===== config.mk =====
export PLATFORM = ihp-sg13g2
export DESIGN_NAME = pc_sequencer
export DESIGN_NICKNAME = d
export VERILOG_FILES = /design/src/rtl/pc_sequencer.sv
export SDC_FILE = /design/constraint.sdc
export NUM_CORES = 1
export LEC_CHECK = 0
export BUFFER_PORTS_ARGS = -buffer_cell sg13g2_buf_2
export CAP_MARGIN = 0
export CORE_AREA = 30 30 103 106
export CTS_BUF_LIST = sg13g2_buf_2 sg13g2_buf_4 sg13g2_buf_8
export CTS_CLUSTER_SIZE = 4
export DETAILED_ROUTE_END_ITERATION = 12
export DIE_AREA = 0 0 133 136
export GPL_ROUTABILITY_DRIVEN = 0
export PLACE_DENSITY = 0.89
export SETUP_SLACK_MARGIN = 0.05
export SYNTH_ARGS = -nofsm -noshare
export SYNTH_HDL_FRONTEND = slang
export SYNTH_SLANG_ARGS = --single-unit

===== constraint.sdc =====
create_clock -name clk -period 3.7 [get_ports clk]
set_clock_uncertainty 0.2 [all_clocks]
set_input_delay 0.74 -clock clk [delete_from_list [all_inputs] [get_ports clk]]
set_output_delay 0.74 -clock clk [all_outputs]
set_load 0.02 [all_outputs]

===== src/rtl/pc_sequencer.sv =====
// Program-counter sequencer: generates fetch addresses and drives the 16-entry
// return-address stack for CALL/RETURN/GOTO/skip/interrupt control flow.
module pc_sequencer #(
  parameter int unsigned   PC_W      = 11,
  parameter logic [PC_W-1:0] RESET_VEC = PC_W'(0),
  parameter logic [PC_W-1:0] INT_VEC   = PC_W'(4),
  parameter int unsigned   DEPTH     = 16
) (
  input  logic            clk,
  input  logic            rst,
  input  logic            stall,
  input  logic            op_goto,
  input  logic            op_call,
  input  logic            op_ret,
  input  logic            op_retfie,
  input  logic            op_skip,
  input  logic [PC_W-1:0] target,
  input  logic            irq,
  input  logic [PC_W-1:0] stack_out,
  output logic [PC_W-1:0] pc,
  output logic [PC_W-1:0] stack_in,
  output logic            push,
  output logic            pop,
  output logic            flush,
  output logic            gie,
  output logic [4:0]      stk_depth,
  output logic            stk_ovf,
  output logic            stk_unf
);

  localparam int unsigned DEPTH_W = 5;

  typedef enum logic {
    ST_RUN   = 1'b0,
    ST_FLUSH = 1'b1
  } state_e;

  state_e              state_q, state_d;
  logic [PC_W-1:0]     pc_q, pc_d;
  logic                gie_q, gie_d;
  logic [DEPTH_W-1:0]  depth_q, depth_d;
  logic                ovf_q, ovf_d;
  logic                unf_q, unf_d;
  logic                any_op;
  logic                push_int, pop_int;

  assign any_op = op_goto | op_call | op_ret | op_retfie | op_skip;

  // State register; reset overrides any event presented in the same cycle.
  always_ff @(posedge clk) begin
    if (rst) begin
      state_q <= ST_FLUSH;
      pc_q    <= RESET_VEC;
      gie_q   <= 1'b0;
      depth_q <= '0;
      ovf_q   <= 1'b0;
      unf_q   <= 1'b0;
    end else begin
      state_q <= state_d;
      pc_q    <= pc_d;
      gie_q   <= gie_d;
      depth_q <= depth_d;
      ovf_q   <= ovf_d;
      unf_q   <= unf_d;
    end
  end

  // Next-state, next-pc and stack strobe selection in strict priority order.
  always_comb begin
    state_d  = state_q;
    pc_d     = pc_q;
    gie_d    = gie_q;
    push_int = 1'b0;
    pop_int  = 1'b0;
    if (!stall) begin
      case (state_q)
        ST_FLUSH: begin
          pc_d    = pc_q + PC_W'(1);
          state_d = ST_RUN;
        end
        default: begin
          if (irq && gie_q && !any_op) begin
            push_int = 1'b1;
            pc_d     = INT_VEC;
            gie_d    = 1'b0;
            state_d  = ST_FLUSH;
          end else if (op_ret || op_retfie) begin
            pop_int = 1'b1;
            pc_d    = stack_out;
            if (op_retfie) gie_d = 1'b1;
            state_d = ST_FLUSH;
          end else if (op_call) begin
            push_int = 1'b1;
            pc_d     = target;
            state_d  = ST_FLUSH;
          end else if (op_goto) begin
            pc_d    = target;
            state_d = ST_FLUSH;
          end else if (op_skip) begin
            pc_d    = pc_q + PC_W'(1);
            state_d = ST_FLUSH;
          end else begin
            pc_d = pc_q + PC_W'(1);
          end
        end
      endcase
    end
  end

  // Depth tracking: saturate on push at full, floor on pop at empty, sticky flags.
  always_comb begin
    depth_d = depth_q;
    ovf_d   = ovf_q;
    unf_d   = unf_q;
    if (push_int) begin
      if (depth_q == DEPTH_W'(DEPTH)) ovf_d = 1'b1;
      else                            depth_d = depth_q + DEPTH_W'(1);
    end else if (pop_int) begin
      if (depth_q == '0) unf_d = 1'b1;
      else               depth_d = depth_q - DEPTH_W'(1);
    end
  end

  // Stack strobes are combinational so the stack updates on the same edge as pc.
  assign push      = push_int & ~rst;
  assign pop       = pop_int & ~rst;
  assign stack_in  = pc_q;
  assign pc        = pc_q;
  assign flush     = (state_q == ST_FLUSH);
  assign gie       = gie_q;
  assign stk_depth = depth_q;
  assign stk_ovf   = ovf_q;
  assign stk_unf   = unf_q;

endmodule


# Word-level counts from Yosys, hierarchy flattened
# Index checks and enable logic that the tools add are counted.
# classes
addsub,3
n_eq_ne,3
muxes,27
bitwise_logic,10
reduce_logical,12
# op_table
operator,count
$mux W11,5
$mux W5,4
$mux W1,18
$add A11 B1 Y11 const B,1
$reduce_and A3 Y1,2
$reduce_bool A2 Y1,3
$add A5 B1 Y5 const B,1
$eq A5 B5 Y1 const B,1
$logic_not A5 Y1,1
$sub A5 B1 Y5 const B,1
$ne A2 B2 Y1 const B,2
$not A1 Y1,4
$or A1 B1 Y1,4
$reduce_and A4 Y1,1
$and A1 B1 Y1,2
$logic_and A1 B1 Y1,2
$reduce_and A2 Y1,1
$logic_not A1 Y1,1
$logic_or A1 B1 Y1,1
# totals
regBits,20
in_bits,31
output_inout_bits,33

# Longest topological paths before layout
# Gate-level depths: netlist of the first run.
# logic_depth
word_depth,11
mapped_depth,7

# Worst setup path before layout of the first run
# No wires, ideal clock.
# synth_path
kind,input to output
startpoint,input op_retfie
endpoint,output push
t_arrival_ps,1228
required_ps,2760
slack_ps,1532
stages,3
cell_sequence,nor2_2 > nand2_1 > nor3_1
# synth_between
elab_chain_len,8
# synth_lines
item,line,text
from (decl),15,"input logic op_retfie,"
$or A1 B1 Y1 (2 in series),47,assign any_op = op_goto | op_call | op_ret | op_retfie | op_skip;
$logic_not A1 Y1,82,if (irq && gie_q && !any_op) begin
$logic_and A1 B1 Y1,82,
$mux W1 *,82,
$mux W1 *,76,case (state_q)
$mux W1 *,75,if (!stall) begin
$and A1 B1 Y1 *,125,assign push = push_int & ~rst;
to (decl),22,"output logic push,"
# Mark *: on every way between the ends. The rest lies on a longest branch, timed or not.

# Final worst setup path of the first run
# layout_path
startpoint,input stall
endpoint,output push
# layout_between
elab_chain_len,2
# layout_lines
item,line,text
from (decl),11,"input logic stall,"
$mux W1,75,
$and A1 B1 Y1,125,
# No other way between the ends.

==> impl_results.md, run 1 <==
* Cell breakdown of the critical path: buf_2 -> nor2_2 -> nand2_1 -> nor3_1 -> buf_2
* Vias in the first global route at 1769
* Clk pwr share at 19.3%
* Tcrit/Tclk final at 63.1%
* Total Power at 517 uW
* Share of cells above drive strength 1 at 26.0%
* Vias at 1836
* Most frequent cells in the layout: 63 x buf_2, 28 x a21oi_1, 25 x o21ai_1
* Setup violators final at 0
* Gate power share at 19.4%
* Internal power at 397 uW
* Power Density at 142 mW/mm^2
* Crit end category: primary output
* Total CTS buffers at 5
* Synth Instances at 224
* Root Buffer: buf_4
* Crit path DAT at 1.39 ns
* H-tree Lvls at 2
* CP max stage delay at 0.18 ns
* Diodes inserted at 0
* Global-route wire length before repair at 11900 um
* Max clock buf depth at 2
* Max FO, Critical Path at 7
* P_leak at 129 nW
* Gr ovfl total at 0
* Post-CTS setup buffer count at 0
* Crit path kind: input port to primary output
* CTS tree: built
* Sw power at 121 uW
* FMAX at 429 MHz
* Most common cell after layout, fill and taps aside: buf_2
* Mean Syn Cell Area at 13.1 sq um
* Status: finished clean
* Setup_tns at 0 ns
* # Max-Cap Violations at 0
* Width of the die at 133 um
* Yosys warns at 1
* Worst skew pair latency at 0.19 ns
* Initial antenna violation count at 0
* Number of core rows at 20
* Slowest CP cell: nand2_1
* Largest net degree at the start of global routing at 9
* Detail Route Antenna Nets at 0
* DRC viols at 0
* Most frequent CP cell: buf_2
* # clock sinks at 20
* DR WL/cell at 26.6 um
* Synthesis-to-finish area growth at 24.6%
* Max-fanout violation count at 0
* Sw Ratio at 23.3%
* Peak VDD IR at 0.983 mV
* Seq/Total Area, Yosys at 33.5%
* Detail Placement HPWL at 6700 um
* Metal2 wire length at 4050 um
* Tap cells at 0
* WL Metal3 at 3760 um
* Via/cell ratio at 6.04
* Synthesized cell area at 0.00293 sq mm
* Required @ worst endpoint at 2.76 ns
* Die Y at 136 um
* Port Buffers at 63
* Final nets at 337
* Die area at 0.0181 sq mm
* Clock-pin slew on the worst setup and hold paths at 0.04 ns
* Fillers at 308
* RSZ-0062 raised after global routing: false
* Min-delay worst type: flip-flop to flip-flop
* Final hold vios at 0
* Final Max Tran Viols at 0
* Post-CTS Resized at 0
* I/O Pins at 64
* Detailed Routing Iterations Pass 1 at 4
* Iteration-0 DRC count of the detailed router at 105
* Core area at 0.00548 sq mm
* Seq cells post-synth at 20
* Worst Tran Pin Value at 0.466 ns
* Metal4 wirelength from detailed routing at 294 um
* Flop pwr share at 61.3%
* Initial core utilization at 53.4%
* Worst hold slack at 0.0856 ns
* Yosys cell types at 34
* Slew HR at 81.4%
* Startpoint types: input port
* Final WL at 8100 um
* GRT Util Overall at 5.99%
* Hold-fix buffers, CTS at 0
* Min cycle time layout at 2.33 ns
-- metrics by stage --
step / setup WS (ns) / area, sq um / std cells / util [%]
floorplan: 1.53 / 3060 / 243 / -
global placement: 1.41 / 3570 / 299 / 65.2
global route: 1.32 / 3650 / 304 / 66.6
CTS: 1.38 / 3650 / 304 / 66.6
detailed placement: 1.38 / 3570 / 299 / 65.2
finish: 1.37 / 3650 / 304 / 66.6
-- flip-flops by register name (all words and copies together) (netlist names) --
name	count
pc	11
stk_ovf	1
flush	1
stk_unf	1
gie	1
stk_depth	5
-- kinds of logic after synthesis --
logic type,after synthesis,share of synthesized area [%]
and+or+nand+nor,95,30.5
AOI/OAI and AO/OA,69,23.7
buffers and inverters,31,7.50
DFF,20,33.5
muxes,5,3.10
xor gates and xnor gates,3,1.49
other,1,0.248
-- critical path, delay by kind of cell --
family / cells / cell delay, ns
and+or+nand+nor: 3 / 0.44
buffers and inverters: 2 / 0.21
-- final cells by class --
type	instances	area, sq um	share of cell area [%]
Clock buffer	5	72.6	1.99
Inverter	9	49.0	1.34
Multi-Input combinational cell	172	1720	47.2
Sequential cell	20	980	26.9
Tie cell	20	145	3.98
Timing Repair Buffer	78	680	18.7
-- power groups by stage --
stage               registers [mW]  logic (mW)  clock network [mW]
finish                       0.317       0.100              0.0997
global route                 0.319       0.110               0.111
CTS                          0.317       0.100               0.103
detailed placement           0.321       0.100                   0
global placement             0.320      0.0983                   0
floorplan                    0.325      0.0546                   0
-- final timing paths --
check	from	end	slack, ns	cells after the start
max	stall	push	1.37	5
min reg2reg	stk_unf	stk_unf	0.09	2
min	stk_unf	stk_unf	0.09	2
max reg2reg	pc[2]	pc[7]	2.15	5
-- cells in the mapped netlist, drive strengths merged --
| library cell | instances | area [sq um] |
|---|---|---|
| a21oi | 29 | 269 |
| o21ai | 25 | 227 |
| buf | 22 | 171 |
| dfrbpq | 20 | 980 |
| nor2 | 20 | 156 |
| nor3 | 15 | 136 |
| nand2 | 13 | 94.3 |
| inv | 9 | 49.0 |
| nand3 | 9 | 81.6 |
| and2 | 7 | 65.3 |
| nand4 | 7 | 76.2 |
| nor2b | 7 | 67.1 |
| a21o | 6 | 78.0 |
| a221oi | 6 | 87.1 |
| nor4 | 6 | 98.0 |
| mux2 | 5 | 90.7 |
| or2 | 4 | 36.3 |
| a22oi | 3 | 32.5 |
| nand2b | 3 | 27.2 |
| or3 | 2 | 27.2 |
| xnor2 | 2 | 29.0 |
| and4 | 1 | 14.5 |
| nand3b | 1 | 12.7 |
| tiehi | 1 | 7.26 |
| xor2 | 1 | 14.5 |
-- metal layers --
metal | track usage [%] | part of all wire (%) | vias to the layer above
Metal1 | - | - | 948
Metal2 | 14.9 | 50 | 834
Metal3 | 9.74 | 46 | 54
Metal4 | 0 | 3.6 | 0
Metal5 | 0 | 0 | -
(Power assumes the default switching activity.)
==> inputs of run 2 (changes only) <==
CORE_AREA = 30 30 106 109   (was 30 30 103 106)
DIE_AREA = 0 0 136 139   (was 0 0 133 136)
PLACE_DENSITY = 0.83   (was 0.89)
clock period = 2.4 ns   (was 3.7 ns; I/O delays follow)
==> run 2 against run 1 <==
Against the previous run:
- total power rose by 53%
- sequential power increased by 54%
- sequential cell count unchanged
- combinational power grew 55%
- critical path type unchanged
- largest power group unchanged
- highest routed layer unchanged
==> impl_results.md, run 2 (synthesis gave the netlist of run 1 again) <==
* Most common cell after layout, fill and taps aside: buf_2
* P_leak at 143 nW (+11%)
* Detailed Routing Iterations Pass 1 at 4 (unchanged)
* Crit path kind: input port to primary output
* H-tree Lvls at 2 (unchanged)
* Worst skew pair latency at 0.18 ns (about the same)
* Die area at 0.0189 sq mm (+4.5%)
* Most frequent CP cell: buf_2
* Total CTS buffers at 5 (unchanged)
* Cell breakdown of the critical path: buf_2 -> buf_1 -> nor2_2 -> nand2_1 -> nor3_1 -> buf_2
* Slowest CP cell: nand2_1
* Synthesis-to-finish area growth at 24.4%
* Width of the die at 136 um (+2.3%)
* Core area at 0.00570 sq mm (+4.0%)
* Post-CTS setup buffer count at 0 (unchanged)
* Vias at 1816 (-1.1%)
* Sw power at 182 uW (+50%)
* Gr ovfl total at 0 (unchanged)
* Status: finished clean
* Initial antenna violation count at 0 (unchanged)
* # clock sinks at 20 (unchanged)
* Iteration-0 DRC count of the detailed router at 149 (+42%)
* Max clock buf depth at 2 (unchanged)
* Initial core utilization at 51.4% (-2.0 points)
* Tcrit/Tclk final at 80.8%
* RSZ-0062 raised after global routing: false
* Final Max Tran Viols at 0 (unchanged)
* Min-delay worst type: flip-flop to flip-flop
* Largest net degree at the start of global routing at 9 (unchanged)
* Fin util at 63.9% (-2.7 points)
* Setup violators final at 0 (unchanged)
* Sw Ratio at 22.9% (-0.42 points)
* Number of core rows at 20 (unchanged)
* Port Buffers at 63 (unchanged)
* Final nets at 336 (-0.30%)
* Peak VDD IR at 2.13 mV (+120%)
* Clock-pin slew on the worst setup and hold paths at 0.04 ns (about the same)
* Max FO, Critical Path at 7 (unchanged)
* Tap cells at 0 (unchanged)
* Flop pwr share at 61.7% (+0.4 points)
* Crit path DAT at 1.26 ns (-0.13 ns)
* Power Density at 218 mW/mm^2 (+54%)
* DRC viols at 0 (unchanged)
* Slew HR at 82.3% (+0.89 points)
* Root Buffer: buf_4
* Metal4 wirelength from detailed routing at 254 um (-14%)
* FMAX at 516 MHz
* Min cycle time layout at 1.94 ns
* CTS tree: built
* Detail Route Antenna Nets at 0 (unchanged)
* Vias in the first global route at 1779 (+0.57%)
* Fillers at 327 (+6.2%)
* Total Power at 793 uW (+53%)
* Crit end category: primary output
* Diodes inserted at 0 (unchanged)
* Die Y at 139 um (+2.2%)
* DR WL/cell at 26.4 um (-0.74%)
* WL Metal3 at 3520 um (-6.5%)
* Global-route wire length before repair at 11800 um (-0.84%)
* Via/cell ratio at 5.99 (-0.76%)
* Worst Tran Pin Value at 0.444 ns (-0.0224 ns)
* Hold-fix buffers, CTS at 0 (unchanged)
* Metal2 wire length at 4240 um (+4.8%)
* Detail Placement HPWL at 6760 um (+0.85%)
* GRT Util Overall at 5.58% (-0.41 points)
* Post-CTS Resized at 0 (unchanged)
* Max-fanout violation count at 0 (unchanged)
* Startpoint types: input port
* Max reg flops at 11 (unchanged)
* Internal power at 611 uW (+54%)
* Clk pwr share at 18.8% (-0.5 points)
* Setup_tns at 0 ns (unchanged)
* Share of cells above drive strength 1 at 26.1% (+0.086 points)
* I/O Pins at 64 (unchanged)
* Final WL at 8010 um (-1.1%)
* # Max-Cap Violations at 0 (unchanged)
* Final hold vios at 0 (unchanged)
* Top routing layer in use: Metal4
* Gate power share at 19.5% (about the same)
* Most frequent cells in the layout: 63 x buf_2, 28 x a21oi_1, 25 x o21ai_1
* Required @ worst endpoint at 1.72 ns (-1.04 ns)
* CP max stage delay at 0.17 ns (about the same)
## run 2: cell types whose count changed in the layout (fill, tap and decap cells not counted)
cell | before | now
buf_1 | 15 | 14
## run 2: final timing paths
path / from / end / slack, ns / cells after the start
setup / recovery: stall / push / 0.46 / 6
setup reg to reg: flush / stk_depth[3] / 0.83 / 6
hold / removal: stk_ovf / stk_ovf / 0.09 / 2
hold reg to reg: stk_ovf / stk_ovf / 0.09 / 2
## run 2: final cells by class
class                           count  area (sq um)  share of cell area, %
Clock buffer                        5          72.6                   1.99
Inverter                            9          49.0                   1.35
Multi-Input combinational cell    172          1720                   47.3
Sequential cell                    20           980                   26.9
Tie cell                           20           145                   3.99
Timing Repair Buffer               77           673                   18.5
## run 2: layer usage
metal   global-route usage (%)  up-vias
Metal5                       0        -
Metal2                    14.4      822
Metal1                       -      946
Metal3                    8.41       48
Metal4                  0.0237        0
## run 2: metrics by stage
| stage | instances | hold slack (ns) | setup slack [ns] | cell area [sq um] |
|---|---|---|---|---|
| 2_1_floorplan | 243 | 0.122 | 0.752 | 3060 |
| 3_3_place_gp | 298 | 0.0750 | 0.506 | 3570 |
| 3_5_place_dp | 298 | 0.0806 | 0.481 | 3570 |
| 4_1_cts | 303 | 0.0933 | 0.479 | 3640 |
| 5_1_grt | 303 | 0.111 | 0.398 | 3640 |
| 6_report | 303 | 0.0893 | 0.461 | 3640 |
## run 2: power by group through the flow
stage | registers, mW | logic (mW) | clock network [mW]
detailed placement | 0.494 | 0.155 | 0
CTS | 0.489 | 0.156 | 0.155
global placement | 0.494 | 0.152 | 0
floorplan | 0.502 | 0.0842 | 0
finish | 0.489 | 0.155 | 0.149
global route | 0.491 | 0.170 | 0.161
## run 2: critical path: cells and delay by family
family	cells	cell delay [ns]
buffers and inverters	3	0.34
AND/OR/NAND/NOR	3	0.43
==> inputs of run 3 (changes only) <==
clock period = 1.8 ns   (was 2.4 ns; I/O delays follow)
==> run 3 against run 2 <==
Against the previous run:
- first-iteration DRC count decreased by 39%
- highest routed layer unchanged
- final cell count increased by 1.3%
- critical endpoint unchanged
- routed wire length decreased by 1.8%
- hold slack got worse by 0.0013 ns
- sequential share of layout area decreased by 0.21 points
- non-clock buffer count increased by 4
==> impl_results.md, run 3 (synthesis gave the netlist of run 1 again) <==
* Status: finished clean
* Crit end category: primary output
* Max reg flops at 11 (unchanged)
* CP Buf/Inv Count at 2 (-1)
* Top delay family on crit path: simple AND/OR/NAND/NOR gates
* Tap cells at 0 (unchanged)
* Total CTS buffers at 5 (unchanged)
* Most frequent cells in the layout: 63 x buf_2, 28 x a21oi_1, 25 x o21ai_1
* Largest net degree at the start of global routing at 9 (unchanged)
* Worst Hold Endpoint: stk_unf
* RR Endpoint: pc[10]
* Tcrit/Tclk final at 88.1%
* Setup violators final at 0 (unchanged)
* Detail Route Antenna Nets at 0 (unchanged)
* RSZ-0062 raised after global routing: false
* Initial core utilization at 51.4% (unchanged)
* Setup ws final at 0.215 ns (-0.247 ns)
* Port Buffers at 63 (unchanged)
* Number of core rows at 20 (unchanged)
* Iteration-0 DRC count of the detailed router at 91 (-39%)
* Detail Placement HPWL at 6590 um (-2.5%)
* Setup_tns at 0 ns (unchanged)
* Peak VDD IR at 2.36 mV (+11%)
* Crit path DAT at 1.03 ns (-0.23 ns)
* DR WL/cell at 25.6 um (-3.1%)
* Share of cells above drive strength 1 at 25.7% (-0.34 points)
* Global-route wire length before repair at 11700 um (-0.55%)
* Final hold vios at 0 (unchanged)
* WL Metal3 at 3560 um (+1.2%)
* Clock-pin slew on the worst setup and hold paths at 0.04 ns (about the same)
* Top routing layer in use: Metal4
* GRT Util Overall at 5.59% (+0.011 points)
* P_leak at 138 nW (-3.6%)
* Metal4 wirelength from detailed routing at 304 um (+20%)
* Hold-fix buffers, CTS at 0 (unchanged)
* Synthesis-to-finish area growth at 25.4%
* Most frequent CP cell: buf_2
* Placed Cells at 302 (+1.3%)
* CP max stage delay at 0.18 ns (about the same)
* Final Max Tran Viols at 0 (unchanged)
* Post-CTS Resized at 0 (unchanged)
* Min-delay worst type: flip-flop to flip-flop
* Max clock buf depth at 2 (unchanged)
* Worst Tran Pin Value at 0.319 ns (-0.124 ns)
* Power Density at 290 mW/mm^2 (+33%)
* Crit path kind: input port to primary output
* Cell breakdown of the critical path: buf_2 -> nor2_2 -> nand2_1 -> nor3_1 -> buf_2
* Gr ovfl total at 0 (unchanged)
* Post-CTS setup buffer count at 0 (unchanged)
* Initial antenna violation count at 0 (unchanged)
* Setup WS pre-CTS at 0.204 ns (-0.277 ns)
* Non-Filler Instances at 307 (+1.3%)
* Sequential cell area at 980 sq um (unchanged)
* FMAX at 631 MHz
* WHS Path Cells at 2 (unchanged)
* R2r worst-path depth at 6 (unchanged)
* Worst Hold Launch: stk_unf
* Via/cell ratio at 5.91 (-1.4%)
* DRC viols at 0 (unchanged)
* # Max-Cap Violations at 0 (unchanged)
* Worst skew pair latency at 0.19 ns (about the same)
* Worst r2r src: pc[2]
* Startpoint types: input port
* Fin util at 64.4% (+0.51 points)
* CTS tree: built
* Final WL at 7870 um (-1.8%)
* Root Buffer: buf_4
* Vias at 1814 (-0.11%)
* Slowest CP cell: nand2_1
* Core area at 0.00570 sq mm (unchanged)
* Die Y at 139 um (unchanged)
* R2R Setup Slk at 0.37 ns (-0.46 ns)
* Max FO, Critical Path at 8 (+1)
* Detailed Routing Iterations Pass 1 at 4 (unchanged)
* # clock sinks at 20 (unchanged)
* Vias in the first global route at 1786 (+0.39%)
* Min cycle time layout at 1.59 ns
* Area of the multi-input gates at 0.00172 sq mm (unchanged)
* Required @ worst endpoint at 1.24 ns (-0.48 ns)
* Die area at 0.0189 sq mm (unchanged)
* Width of the die at 136 um (unchanged)
* Most common cell after layout, fill and taps aside: buf_2
* Total Power at 1.06 mW (+34%)
* Final nets at 340 (+1.2%)
* Max-fanout violation count at 0 (unchanged)
* Slew HR at 87.3% (+5.0 points)
* Metal2 wire length at 4000 um (-5.6%)
* Fillers at 334 (+2.1%)
* I/O Pins at 64 (unchanged)
* Diodes inserted at 0 (unchanged)
* H-tree Lvls at 2 (unchanged)
run 3: routing by layer:
metal / vias up / GRT usage (%)
Metal5: - / 0
Metal3: 50 / 9.12
Metal4: 0 / 0
Metal2: 805 / 13.6
Metal1: 959 / -
run 3: worst max path at each step:
stage                   end  slack (ns)      start  depth (start not counted)
3_3_place_gp          pc[9]        0.23  op_retfie                          6
4_1_cts                push        0.23  op_retfie                          5
5_1_grt                push        0.17  op_retfie                          5
6_report               push        0.21  op_retfie                          5
2_1_floorplan  stk_depth[2]        0.39      stall                          6
3_5_place_dp          pc[9]        0.20  op_retfie                          6
run 3: worst min-delay path: stages, from the launching register on:
cell and delay (ns):
dfrbpq_1 0.18, a21oi_1 0.05, nor2_1 0.03
run 3: final cells by class:
type / instances / share of cell area [%]
clock buffer: 5 / 1.98
timing repair buffer: 81 / 19.1
multi-input combinational: 172 / 46.9
inverter: 9 / 1.34
sequential: 20 / 26.7
tie: 20 / 3.96
run 3: per-stage QoR:
stage,instance area [sq um],hold WS [ns]
floorplan,3060,0.122
global placement,3600,0.0747
detailed placement,3600,0.0820
CTS,3670,0.0931
global route,3670,0.117
finish,3670,0.0880
run 3: power by group:
part	internal (mW)	switching, mW
Clock	0.102	0.103
Sequential	0.630	0.0218
Combinational	0.0834	0.123
